**src/rtl/simplerisc_pkg.sv**
```systemverilog
// SimpleRISC shared decode: opcodes, IR field layout, immediate forms and source-read predicates
// used by the OF/EX latch and the forwarding units.
package simplerisc_pkg;

    localparam int unsigned XLEN = 32;

    localparam logic [4:0] OP_CMP  = 5'b00101;
    localparam logic [4:0] OP_NOT  = 5'b01000;
    localparam logic [4:0] OP_MOV  = 5'b01001;
    localparam logic [4:0] OP_NOP  = 5'b01101;
    localparam logic [4:0] OP_LD   = 5'b01110;
    localparam logic [4:0] OP_ST   = 5'b01111;
    localparam logic [4:0] OP_BEQ  = 5'b10000;
    localparam logic [4:0] OP_BGT  = 5'b10001;
    localparam logic [4:0] OP_B    = 5'b10010;
    localparam logic [4:0] OP_CALL = 5'b10011;
    localparam logic [4:0] OP_RET  = 5'b10100;

    localparam logic [3:0]  RA_IDX = 4'hF;
    localparam logic [31:0] NOP_IR = 32'h6800_0000;

    localparam logic [1:0] IMM_SEXT = 2'b00;
    localparam logic [1:0] IMM_ZEXT = 2'b01;
    localparam logic [1:0] IMM_HI   = 2'b10;

    typedef struct packed {
        logic [4:0]  opcode;
        logic        i_bit;
        logic [3:0]  rd;
        logic [3:0]  rs1;
        logic [3:0]  rs2;
        logic [13:0] low;
    } ir_t;

    function automatic logic reads_src1(input logic [4:0] op);
        return !(op inside {OP_NOP, OP_B, OP_BEQ, OP_BGT, OP_CALL, OP_NOT, OP_MOV});
    endfunction

    function automatic logic reads_src2(input ir_t ir);
        return !ir.i_bit || (ir.opcode == OP_ST);
    endfunction

    function automatic logic [3:0] src1_idx(input ir_t ir);
        return (ir.opcode == OP_RET) ? RA_IDX : ir.rs1;
    endfunction

    // Stores read their data register through the rd field.
    function automatic logic [3:0] src2_idx(input ir_t ir);
        return (ir.opcode == OP_ST) ? ir.rd : ir.rs2;
    endfunction

    function automatic logic [31:0] imm_ext(input logic [31:0] ir);
        logic [31:0] v;
        case (ir[17:16])
            IMM_ZEXT: v = {16'h0000, ir[15:0]};
            IMM_HI:   v = {ir[15:0], 16'h0000};
            default:  v = {{16{ir[15]}}, ir[15:0]};
        endcase
        return v;
    endfunction

endpackage

```
**src/rtl/of_ex_latch_if.sv**
```systemverilog
// OF->EX pipeline boundary: OF-side operands/flags in, EX-side latched payload and stall out.
interface of_ex_latch_if #(
    parameter int unsigned XLEN = 32
);
    logic [XLEN-1:0] of_ir;
    logic [XLEN-1:0] of_pc;
    logic [XLEN-1:0] rf_op1;
    logic [XLEN-1:0] rf_op2;
    logic            fwd_rw_of_src1;
    logic            fwd_rw_of_src2;
    logic [XLEN-1:0] rw_result;
    logic            branch_taken;
    logic            stall_o;
    logic [XLEN-1:0] ex_ir;
    logic [XLEN-1:0] ex_pc;
    logic [XLEN-1:0] ex_a;
    logic [XLEN-1:0] ex_b;
    logic [XLEN-1:0] ex_op2;
    logic            ex_valid;

    modport master (
        output of_ir, of_pc, rf_op1, rf_op2, fwd_rw_of_src1, fwd_rw_of_src2,
               rw_result, branch_taken,
        input  stall_o, ex_ir, ex_pc, ex_a, ex_b, ex_op2, ex_valid
    );

    modport slave (
        input  of_ir, of_pc, rf_op1, rf_op2, fwd_rw_of_src1, fwd_rw_of_src2,
               rw_result, branch_taken,
        output stall_o, ex_ir, ex_pc, ex_a, ex_b, ex_op2, ex_valid
    );
endinterface

```
**src/rtl/load_use_detect.sv**
```systemverilog
// Load-use hazard: a valid ld in EX whose rd is a source register the OF instruction actually reads.
module load_use_detect
    import simplerisc_pkg::*;
(
    input  logic [31:0] ex_ir,
    input  logic        ex_valid,
    input  logic [31:0] of_ir,
    output logic        hazard
);
    ir_t  w_ex;
    ir_t  w_of;
    logic w_hit1;
    logic w_hit2;

    assign w_ex = ir_t'(ex_ir);
    assign w_of = ir_t'(of_ir);

    assign w_hit1 = reads_src1(w_of.opcode) && (src1_idx(w_of) == w_ex.rd);
    assign w_hit2 = reads_src2(w_of) && (src2_idx(w_of) == w_ex.rd);

    assign hazard = ex_valid && (w_ex.opcode == OP_LD) && (w_hit1 || w_hit2);

    wire w_unused_ok = &{1'b0, w_ex.i_bit, w_ex.rs1, w_ex.rs2, w_ex.low, w_of.low};
endmodule

```
**src/rtl/of_ex_latch.sv**
```systemverilog
// OF/EX pipeline register with RW->OF operand forwarding, load-use stall and branch flush.
// Optional saturating stall/flush counters when OF_EX_PERF_CNT_EN is defined.
module of_ex_latch #(
    parameter int unsigned      XLEN   = simplerisc_pkg::XLEN,
    parameter logic [XLEN-1:0] NOP_IR = XLEN'(simplerisc_pkg::NOP_IR)
) (
    input  logic        clk,
    input  logic        rst_n,
    of_ex_latch_if.slave bus
`ifdef OF_EX_PERF_CNT_EN
    ,
    output logic [31:0] stall_cnt,
    output logic [31:0] flush_cnt
`endif
);
    import simplerisc_pkg::*;

    logic            w_hazard;
    logic [XLEN-1:0] w_op_a;
    logic [XLEN-1:0] w_op2_raw;
    logic [XLEN-1:0] w_imm;

    logic [XLEN-1:0] w_nxt_ir, w_nxt_pc, w_nxt_a, w_nxt_b, w_nxt_op2;
    logic            w_nxt_valid;

    logic [XLEN-1:0] r_ex_ir, r_ex_pc, r_ex_a, r_ex_b, r_ex_op2;
    logic            r_ex_valid;

    load_use_detect u_lud (
        .ex_ir    (32'(r_ex_ir)),
        .ex_valid (r_ex_valid),
        .of_ir    (32'(bus.of_ir)),
        .hazard   (w_hazard)
    );

    assign w_op_a    = bus.fwd_rw_of_src1 ? bus.rw_result : bus.rf_op1;
    assign w_op2_raw = bus.fwd_rw_of_src2 ? bus.rw_result : bus.rf_op2;
    assign w_imm     = XLEN'(imm_ext(32'(bus.of_ir)));

    // A taken branch flushes OF, so it must not also freeze the front end.
    assign bus.stall_o = w_hazard && !bus.branch_taken;

    always_comb begin
        w_nxt_ir    = NOP_IR;
        w_nxt_pc    = '0;
        w_nxt_a     = '0;
        w_nxt_b     = '0;
        w_nxt_op2   = '0;
        w_nxt_valid = 1'b0;
        if (!bus.branch_taken && !w_hazard) begin
            w_nxt_ir    = bus.of_ir;
            w_nxt_pc    = bus.of_pc;
            w_nxt_a     = w_op_a;
            w_nxt_b     = bus.of_ir[26] ? w_imm : w_op2_raw;
            w_nxt_op2   = w_op2_raw;
            w_nxt_valid = (bus.of_ir != NOP_IR);
        end
    end

    always_ff @(posedge clk) begin
        if (!rst_n) begin
            r_ex_ir    <= NOP_IR;
            r_ex_pc    <= '0;
            r_ex_a     <= '0;
            r_ex_b     <= '0;
            r_ex_op2   <= '0;
            r_ex_valid <= 1'b0;
        end else begin
            r_ex_ir    <= w_nxt_ir;
            r_ex_pc    <= w_nxt_pc;
            r_ex_a     <= w_nxt_a;
            r_ex_b     <= w_nxt_b;
            r_ex_op2   <= w_nxt_op2;
            r_ex_valid <= w_nxt_valid;
        end
    end

    assign bus.ex_ir    = r_ex_ir;
    assign bus.ex_pc    = r_ex_pc;
    assign bus.ex_a     = r_ex_a;
    assign bus.ex_b     = r_ex_b;
    assign bus.ex_op2   = r_ex_op2;
    assign bus.ex_valid = r_ex_valid;

`ifdef OF_EX_PERF_CNT_EN
    logic [31:0] r_stall_cnt;
    logic [31:0] r_flush_cnt;

    always_ff @(posedge clk) begin
        if (!rst_n) begin
            r_stall_cnt <= '0;
            r_flush_cnt <= '0;
        end else begin
            if (bus.stall_o && (r_stall_cnt != '1)) r_stall_cnt <= r_stall_cnt + 32'd1;
            if (bus.branch_taken && (r_flush_cnt != '1)) r_flush_cnt <= r_flush_cnt + 32'd1;
        end
    end

    assign stall_cnt = r_stall_cnt;
    assign flush_cnt = r_flush_cnt;
`endif
endmodule

```
**src/flat_wrapper.sv**
```systemverilog
// flat-port wrapper written by rule: the top's interface ports become plain ports
module of_ex_latch_flat import simplerisc_pkg::*;
#(
    parameter int unsigned      XLEN   = simplerisc_pkg::XLEN,
    parameter logic [XLEN-1:0] NOP_IR = XLEN'(simplerisc_pkg::NOP_IR)
)
  (clk, rst_n, bus_of_ir, bus_of_pc, bus_rf_op1, bus_rf_op2, bus_fwd_rw_of_src1, bus_fwd_rw_of_src2, bus_rw_result, bus_branch_taken, bus_stall_o, bus_ex_ir, bus_ex_pc, bus_ex_a, bus_ex_b, bus_ex_op2, bus_ex_valid);
  of_ex_latch_if #(.XLEN(XLEN)) bus_i ();
  input  logic clk;
  input  logic rst_n;
  input wire logic [$bits(bus_i.of_ir)-1:0] bus_of_ir;
  input wire logic [$bits(bus_i.of_pc)-1:0] bus_of_pc;
  input wire logic [$bits(bus_i.rf_op1)-1:0] bus_rf_op1;
  input wire logic [$bits(bus_i.rf_op2)-1:0] bus_rf_op2;
  input wire logic [$bits(bus_i.fwd_rw_of_src1)-1:0] bus_fwd_rw_of_src1;
  input wire logic [$bits(bus_i.fwd_rw_of_src2)-1:0] bus_fwd_rw_of_src2;
  input wire logic [$bits(bus_i.rw_result)-1:0] bus_rw_result;
  input wire logic [$bits(bus_i.branch_taken)-1:0] bus_branch_taken;
  output wire logic [$bits(bus_i.stall_o)-1:0] bus_stall_o;
  output wire logic [$bits(bus_i.ex_ir)-1:0] bus_ex_ir;
  output wire logic [$bits(bus_i.ex_pc)-1:0] bus_ex_pc;
  output wire logic [$bits(bus_i.ex_a)-1:0] bus_ex_a;
  output wire logic [$bits(bus_i.ex_b)-1:0] bus_ex_b;
  output wire logic [$bits(bus_i.ex_op2)-1:0] bus_ex_op2;
  output wire logic [$bits(bus_i.ex_valid)-1:0] bus_ex_valid;
  assign bus_i.of_ir = bus_of_ir;
  assign bus_i.of_pc = bus_of_pc;
  assign bus_i.rf_op1 = bus_rf_op1;
  assign bus_i.rf_op2 = bus_rf_op2;
  assign bus_i.fwd_rw_of_src1 = bus_fwd_rw_of_src1;
  assign bus_i.fwd_rw_of_src2 = bus_fwd_rw_of_src2;
  assign bus_i.rw_result = bus_rw_result;
  assign bus_i.branch_taken = bus_branch_taken;
  assign bus_stall_o = bus_i.stall_o;
  assign bus_ex_ir = bus_i.ex_ir;
  assign bus_ex_pc = bus_i.ex_pc;
  assign bus_ex_a = bus_i.ex_a;
  assign bus_ex_b = bus_i.ex_b;
  assign bus_ex_op2 = bus_i.ex_op2;
  assign bus_ex_valid = bus_i.ex_valid;
  of_ex_latch #(.XLEN(XLEN), .NOP_IR(NOP_IR)) u_core (.clk(clk), .rst_n(rst_n), .bus(bus_i));
endmodule
```
**config.mk**
```make
export PLATFORM = asap7
export DESIGN_NAME = of_ex_latch_flat
export DESIGN_NICKNAME = d
export VERILOG_FILES = /design/src/rtl/simplerisc_pkg.sv /design/src/rtl/of_ex_latch_if.sv /design/src/rtl/load_use_detect.sv /design/src/rtl/of_ex_latch.sv /design/src/flat_wrapper.sv
export SDC_FILE = /design/constraint.sdc
export NUM_CORES = 1
export LEC_CHECK = 0
export BUFFER_PORTS_ARGS = -buffer_cell BUFx4_ASAP7_75t_R
export CORE_UTILIZATION = 50
export CORNER = BC
export DETAILED_ROUTE_END_ITERATION = 8
export GPL_TIMING_DRIVEN = 0
export PLACE_DENSITY = 0.95
export SLEW_MARGIN = 20
export SYNTH_ARGS = -nofsm -noshare
export SYNTH_HDL_FRONTEND = slang
export SYNTH_HIERARCHICAL = 1
export SYNTH_MINIMUM_KEEP_SIZE = 0
export SYNTH_SLANG_ARGS = --single-unit
```
**constraint.sdc**
```tcl
# times in ps, capacitances in fF
create_clock -name clk -period 527 [get_ports clk]
set_input_delay 79.05 -clock clk [delete_from_list [all_inputs] [get_ports clk]]
set_output_delay 79.05 -clock clk [all_outputs]
set_load 1 [all_outputs]
```
==> load_flow_metrics.sql <==
INSERT INTO impl_metrics (metric_group, metric, value, unit) VALUES
('run_status', 'outcome', 'finished, final reports clean', ''),
('sta', 'fmaxAchievable', '2.943', 'GHz'),
('sta', 'fin_worst_hold_slack', '34.58', 'ps'),
('clocking', 'clk_latency', '62', 'ps'),
('setup_path', 'setup.worst_path.end_class', 'output port', ''),
('cells_and_area', 'flow.area_growth_from_synthesis', '47.21', '%'),
('global_routing', 'groute.usage.overall', '12.72', '%'),
('pwr', 'power_density_over_the_cells', '8945', 'nW/um^2'),
('setup_path', 'crit_path_top_delay_cell', 'DFFHQNx1_ASAP7_75t_R', ''),
('synthesis', 'ys.warnings.count', '34', ''),
('clocking', 'cts_htree_levels', '4', ''),
('clocking', 'cts-resized-gates', '0', ''),
('clocking', 'cts_hold_buf', '0', ''),
('global_routing', 'via_count_of_the_first_global_routing_pass', '7128', ''),
('synthesis', 'synth.top_cells.by_area', 'DFFHQNx1_ASAP7_75t_R, AND2x2_ASAP7_75t_R, INVx1_ASAP7_75t_R, AO21x1_ASAP7_75t_R, BUFx2_ASAP7_75t_R', ''),
('clocking', 'clockBufferDepth', '2', ''),
('global_routing', 'grt_overflow', '0', ''),
('routing', 'detail_route.first_pass.iterations', '4', ''),
('sta', 'final-setup-viol-count', '0', ''),
('synthesis', 'synth-seq-cells', '161', ''),
('cells_and_area', 'finish.net_count', '1241', ''),
('pwr', 'power_leakage', '91.66', 'nW'),
('synthesis', 'yosysSeqAreaShare', '51.46', '%'),
('synthesis', 'synth-async-reset-ratio', '0', '%'),
('clocking', 'total_clock_buffers_created_by_cts', '17', ''),
('pwr', 'report.power.total', '1.201', 'mW'),
('routing', 'number_of_nets_with_antenna_violations_after_detailed_routing', '0', ''),
('place', 'port_buffers', '326', ''),
('clocking', 'clock_sink_count', '161', ''),
('routing', 'routed_wl', '2544', 'um'),
('sta', 'sum_neg_setup_slack', '0', 'ps'),
('setup_path', 'critical_path.startpoint_type', 'flop', ''),
('run', 'cap_viol_max_count', '0', ''),
('cells_and_area', 'drive_above_1_share', '56.47', '%'),
('clocking', 'clkSlewWorstSetupHoldPaths', '14', 'ps'),
('die', 'core', '177.9', 'um^2'),
('routing', 'routed-via-count', '7257', ''),
('synthesis', 'synth-main-ff-cell', 'DFFHQNx1_ASAP7_75t_R', ''),
('sta', 'final.setup.worst_slack', '187.2', 'ps'),
('sta', 'worst-slew-pin-transition', '44.91', 'ps'),
('die', 'rows', '49', ''),
('die', 'die_area', '240.5', 'um^2'),
('die', 'pin_count', '327', ''),
('routing', 'drt-wirelength-per-cell', '2.143', 'um'),
('place', 'hpwl', '2095', 'um'),
('setup_path', 'worstPathMaxFanout', '6', ''),
('sta', 'final_hold_viol_count', '0', ''),
('synthesis', 'postSynthAreaPerCell', '0.1248', 'um^2'),
('sta', 'timing.final.crit_share', '64.48', '%'),
('place', 'finalWeightedCongestion', '0.5968', ''),
('clocking', 'cts_setup_buffers', '0', ''),
('place', 'preCtsSetupSlack', '171.3', 'ps'),
('sta', 'maxSlewHeadroom', '85.97', '%'),
('clocking', 'cts_tree', 'done', ''),
('hold_path', 'hold_class', 'in -> reg', ''),
('setup_path', 'worst-endpoint-arrival', '261', 'ps'),
('global_routing', 'grt_max_degree', '17', ''),
('setup_path', 'worst_ep_required_time', '448', 'ps'),
('sta', 'timing_max_transition_violations_final', '0', ''),
('pwr', 'largest_vdd_supply_drop', '0.003494', 'V'),
('routing', 'avgViaCountPerCell', '6.114', ''),
('die', 'fp.dieH', '15.51', 'um'),
('synthesis', 'synth_cells', '731', ''),
('synthesis', 'area_leader_netlist', 'DFFHQNx1_ASAP7_75t_R', ''),
('cells_and_area', 'n_antenna_cell', '0', ''),
('sta', 'post-route-min-period', '339.8', 'ps'),
('sta', 'fin_worst_skew', '4.053', 'ps'),
('global_routing', 'first_pass_grt_wire_length', '3760', 'um'),
('routing', 'detailedRoute.firstIterationViolations', '148', ''),
('synthesis', 'top_cell_type_s_share_of_synthesized_area', '51.46', '%'),
('synthesis', 'mappedNetlistArea', '91.23', 'um^2'),
('setup_path', 'worst_path_largest_cell_delay', '35', 'ps'),
('clocking', 'cts_root_buffer', 'BUFx4_ASAP7_75t_R', ''),
('sta', 'rsz0062_at_grt', 'no', ''),
('setup_path', 'worstPathCellList', 'INVx1 -> XOR2x2 -> OR3x1 -> NOR2x1 -> AO221x1 -> AND3x1 -> OA21x2 -> AND2x2 -> BUFx4', ''),
('die', 'start_util', '51.28', '%'),
('setup_path', 'worst_setup_path_class', 'reg -> out', ''),
('synthesis', 'synth.net_count', '896', ''),
('die', 'die_outline_width', '15.51', 'um'),
('synthesis', 'synth_cell_types', '30', ''),
('routing', 'drc', '0', '');
cells in the final DEF, fill, tap and decap left out, types with 2 or more instances in the layout:
cell type,synthesis,layout
AND2x2_ASAP7_75t_R,194,194
AND3x1_ASAP7_75t_R,5,5
AND4x1_ASAP7_75t_R,2,2
AND4x2_ASAP7_75t_R,3,3
AND5x1_ASAP7_75t_R,2,2
AO21x1_ASAP7_75t_R,70,70
AO221x1_ASAP7_75t_R,8,8
AO221x2_ASAP7_75t_R,9,9
AO32x1_ASAP7_75t_R,17,17
BUFx10_ASAP7_75t_R,0,16
BUFx12_ASAP7_75t_R,0,3
BUFx2_ASAP7_75t_R,31,31
BUFx24_ASAP7_75t_R,0,4
BUFx4_ASAP7_75t_R,0,327
BUFx6f_ASAP7_75t_R,2,2
DFFHQNx1_ASAP7_75t_R,161,161
INVx1_ASAP7_75t_R,178,178
INVx5_ASAP7_75t_R,0,3
INVx6_ASAP7_75t_R,0,3
NAND2x1_ASAP7_75t_R,6,6
NOR2x1_ASAP7_75t_R,7,7
OA211x2_ASAP7_75t_R,2,2
OA21x2_ASAP7_75t_R,4,4
OR2x2_ASAP7_75t_R,4,4
OR3x1_ASAP7_75t_R,5,5
OR4x1_ASAP7_75t_R,6,6
OR5x1_ASAP7_75t_R,5,5
XNOR2x2_ASAP7_75t_R,2,2
worst max-delay path, delay by kind of cell, from the launching register on:
| family | cells | cell delay [ps] |
|---|---|---|
| xor gates and xnor gates | 1 | 32 |
| buffers and inverters | 2 | 40 |
| AOI/OAI and AO/OA | 2 | 41 |
| and+or+nand+nor | 4 | 47 |
| DFF | 1 | 35 |
power breakdown:
group | switching (mW) | total [mW] | internal (mW) | leakage [nW]
Clock | 0.199 | 0.533 | 0.334 | 6.46
Sequential | 0.00577 | 0.489 | 0.483 | 26.1
Combinational | 0.0657 | 0.180 | 0.114 | 59.1
layout make-up:
cell class	count	area, um^2
buffer	34	2.639
tap	98	2.858
sequential	161	46.95
clock buffer	25	5.934
timing repair buffer	326	33.27
clock inverter	7	1.006
inverter	180	7.917
fill	816	43.59
multi-input combinational	356	33.72
Yosys cell counts, types with 3 or more instances:
cell type	count
AND4x2_ASAP7_75t_R	3
OR5x1_ASAP7_75t_R	5
BUFx2_ASAP7_75t_R	31
AND2x2_ASAP7_75t_R	194
AO32x1_ASAP7_75t_R	17
NAND2x1_ASAP7_75t_R	6
AO221x1_ASAP7_75t_R	8
OR4x1_ASAP7_75t_R	6
INVx1_ASAP7_75t_R	178
AO21x1_ASAP7_75t_R	70
NOR2x1_ASAP7_75t_R	7
OA21x2_ASAP7_75t_R	4
OR3x1_ASAP7_75t_R	5
AND3x1_ASAP7_75t_R	5
DFFHQNx1_ASAP7_75t_R	161
OR2x2_ASAP7_75t_R	4
AO221x2_ASAP7_75t_R	9
final timing paths:
check	startpoint	endpoint	slack [ps]	cells past startpoint
worst min-delay path	bus_of_pc[0]	u_core/bus.ex_pc[0]	35	2
worst min register to register	u_core/bus.ex_ir[30]	u_core/bus.ex_op2[31]	94	5
worst max register to register	u_core/bus.ex_ir[23]	u_core/bus.ex_b[8]	230	13
worst max-delay path	u_core/bus.ex_ir[23]	bus_stall_o	187	9
cell families (layout without fill, tap and decap cells):
group / after synthesis / after routing / share of synthesized area, %
flops: 161 / 161 / 51.46
compound gates: 112 / 112 / 12.77
buf+inv: 214 / 572 / 11.57
simple gates: 240 / 240 / 23.48
xor+xnor: 4 / 4 / 0.7192
routing by layer:
metal	track usage, %	routed length (um)
M7	0	0
M3	25.80	1191
M4	8.701	384
M5	5.263	165
M6	0	0
M2	22.69	802
flip-flops by register name, indices dropped and copies added (netlist names):
register             flops
u_core/bus.ex_ir        32
u_core/bus.ex_b         32
u_core/bus.ex_valid      1
u_core/bus.ex_a         32
u_core/bus.ex_pc        32
u_core/bus.ex_op2       32
per-stage QoR:
step	cell area (um^2)	utilization, %	cells
finish	134.3	75.49	1187
global route	134.3	75.49	1187
CTS	134.3	75.49	1187
detailed placement	127.4	71.59	1155
global placement	127.4	71.59	1155
floorplan	91.23	-	731
Power figures use the tool's default switching activity.
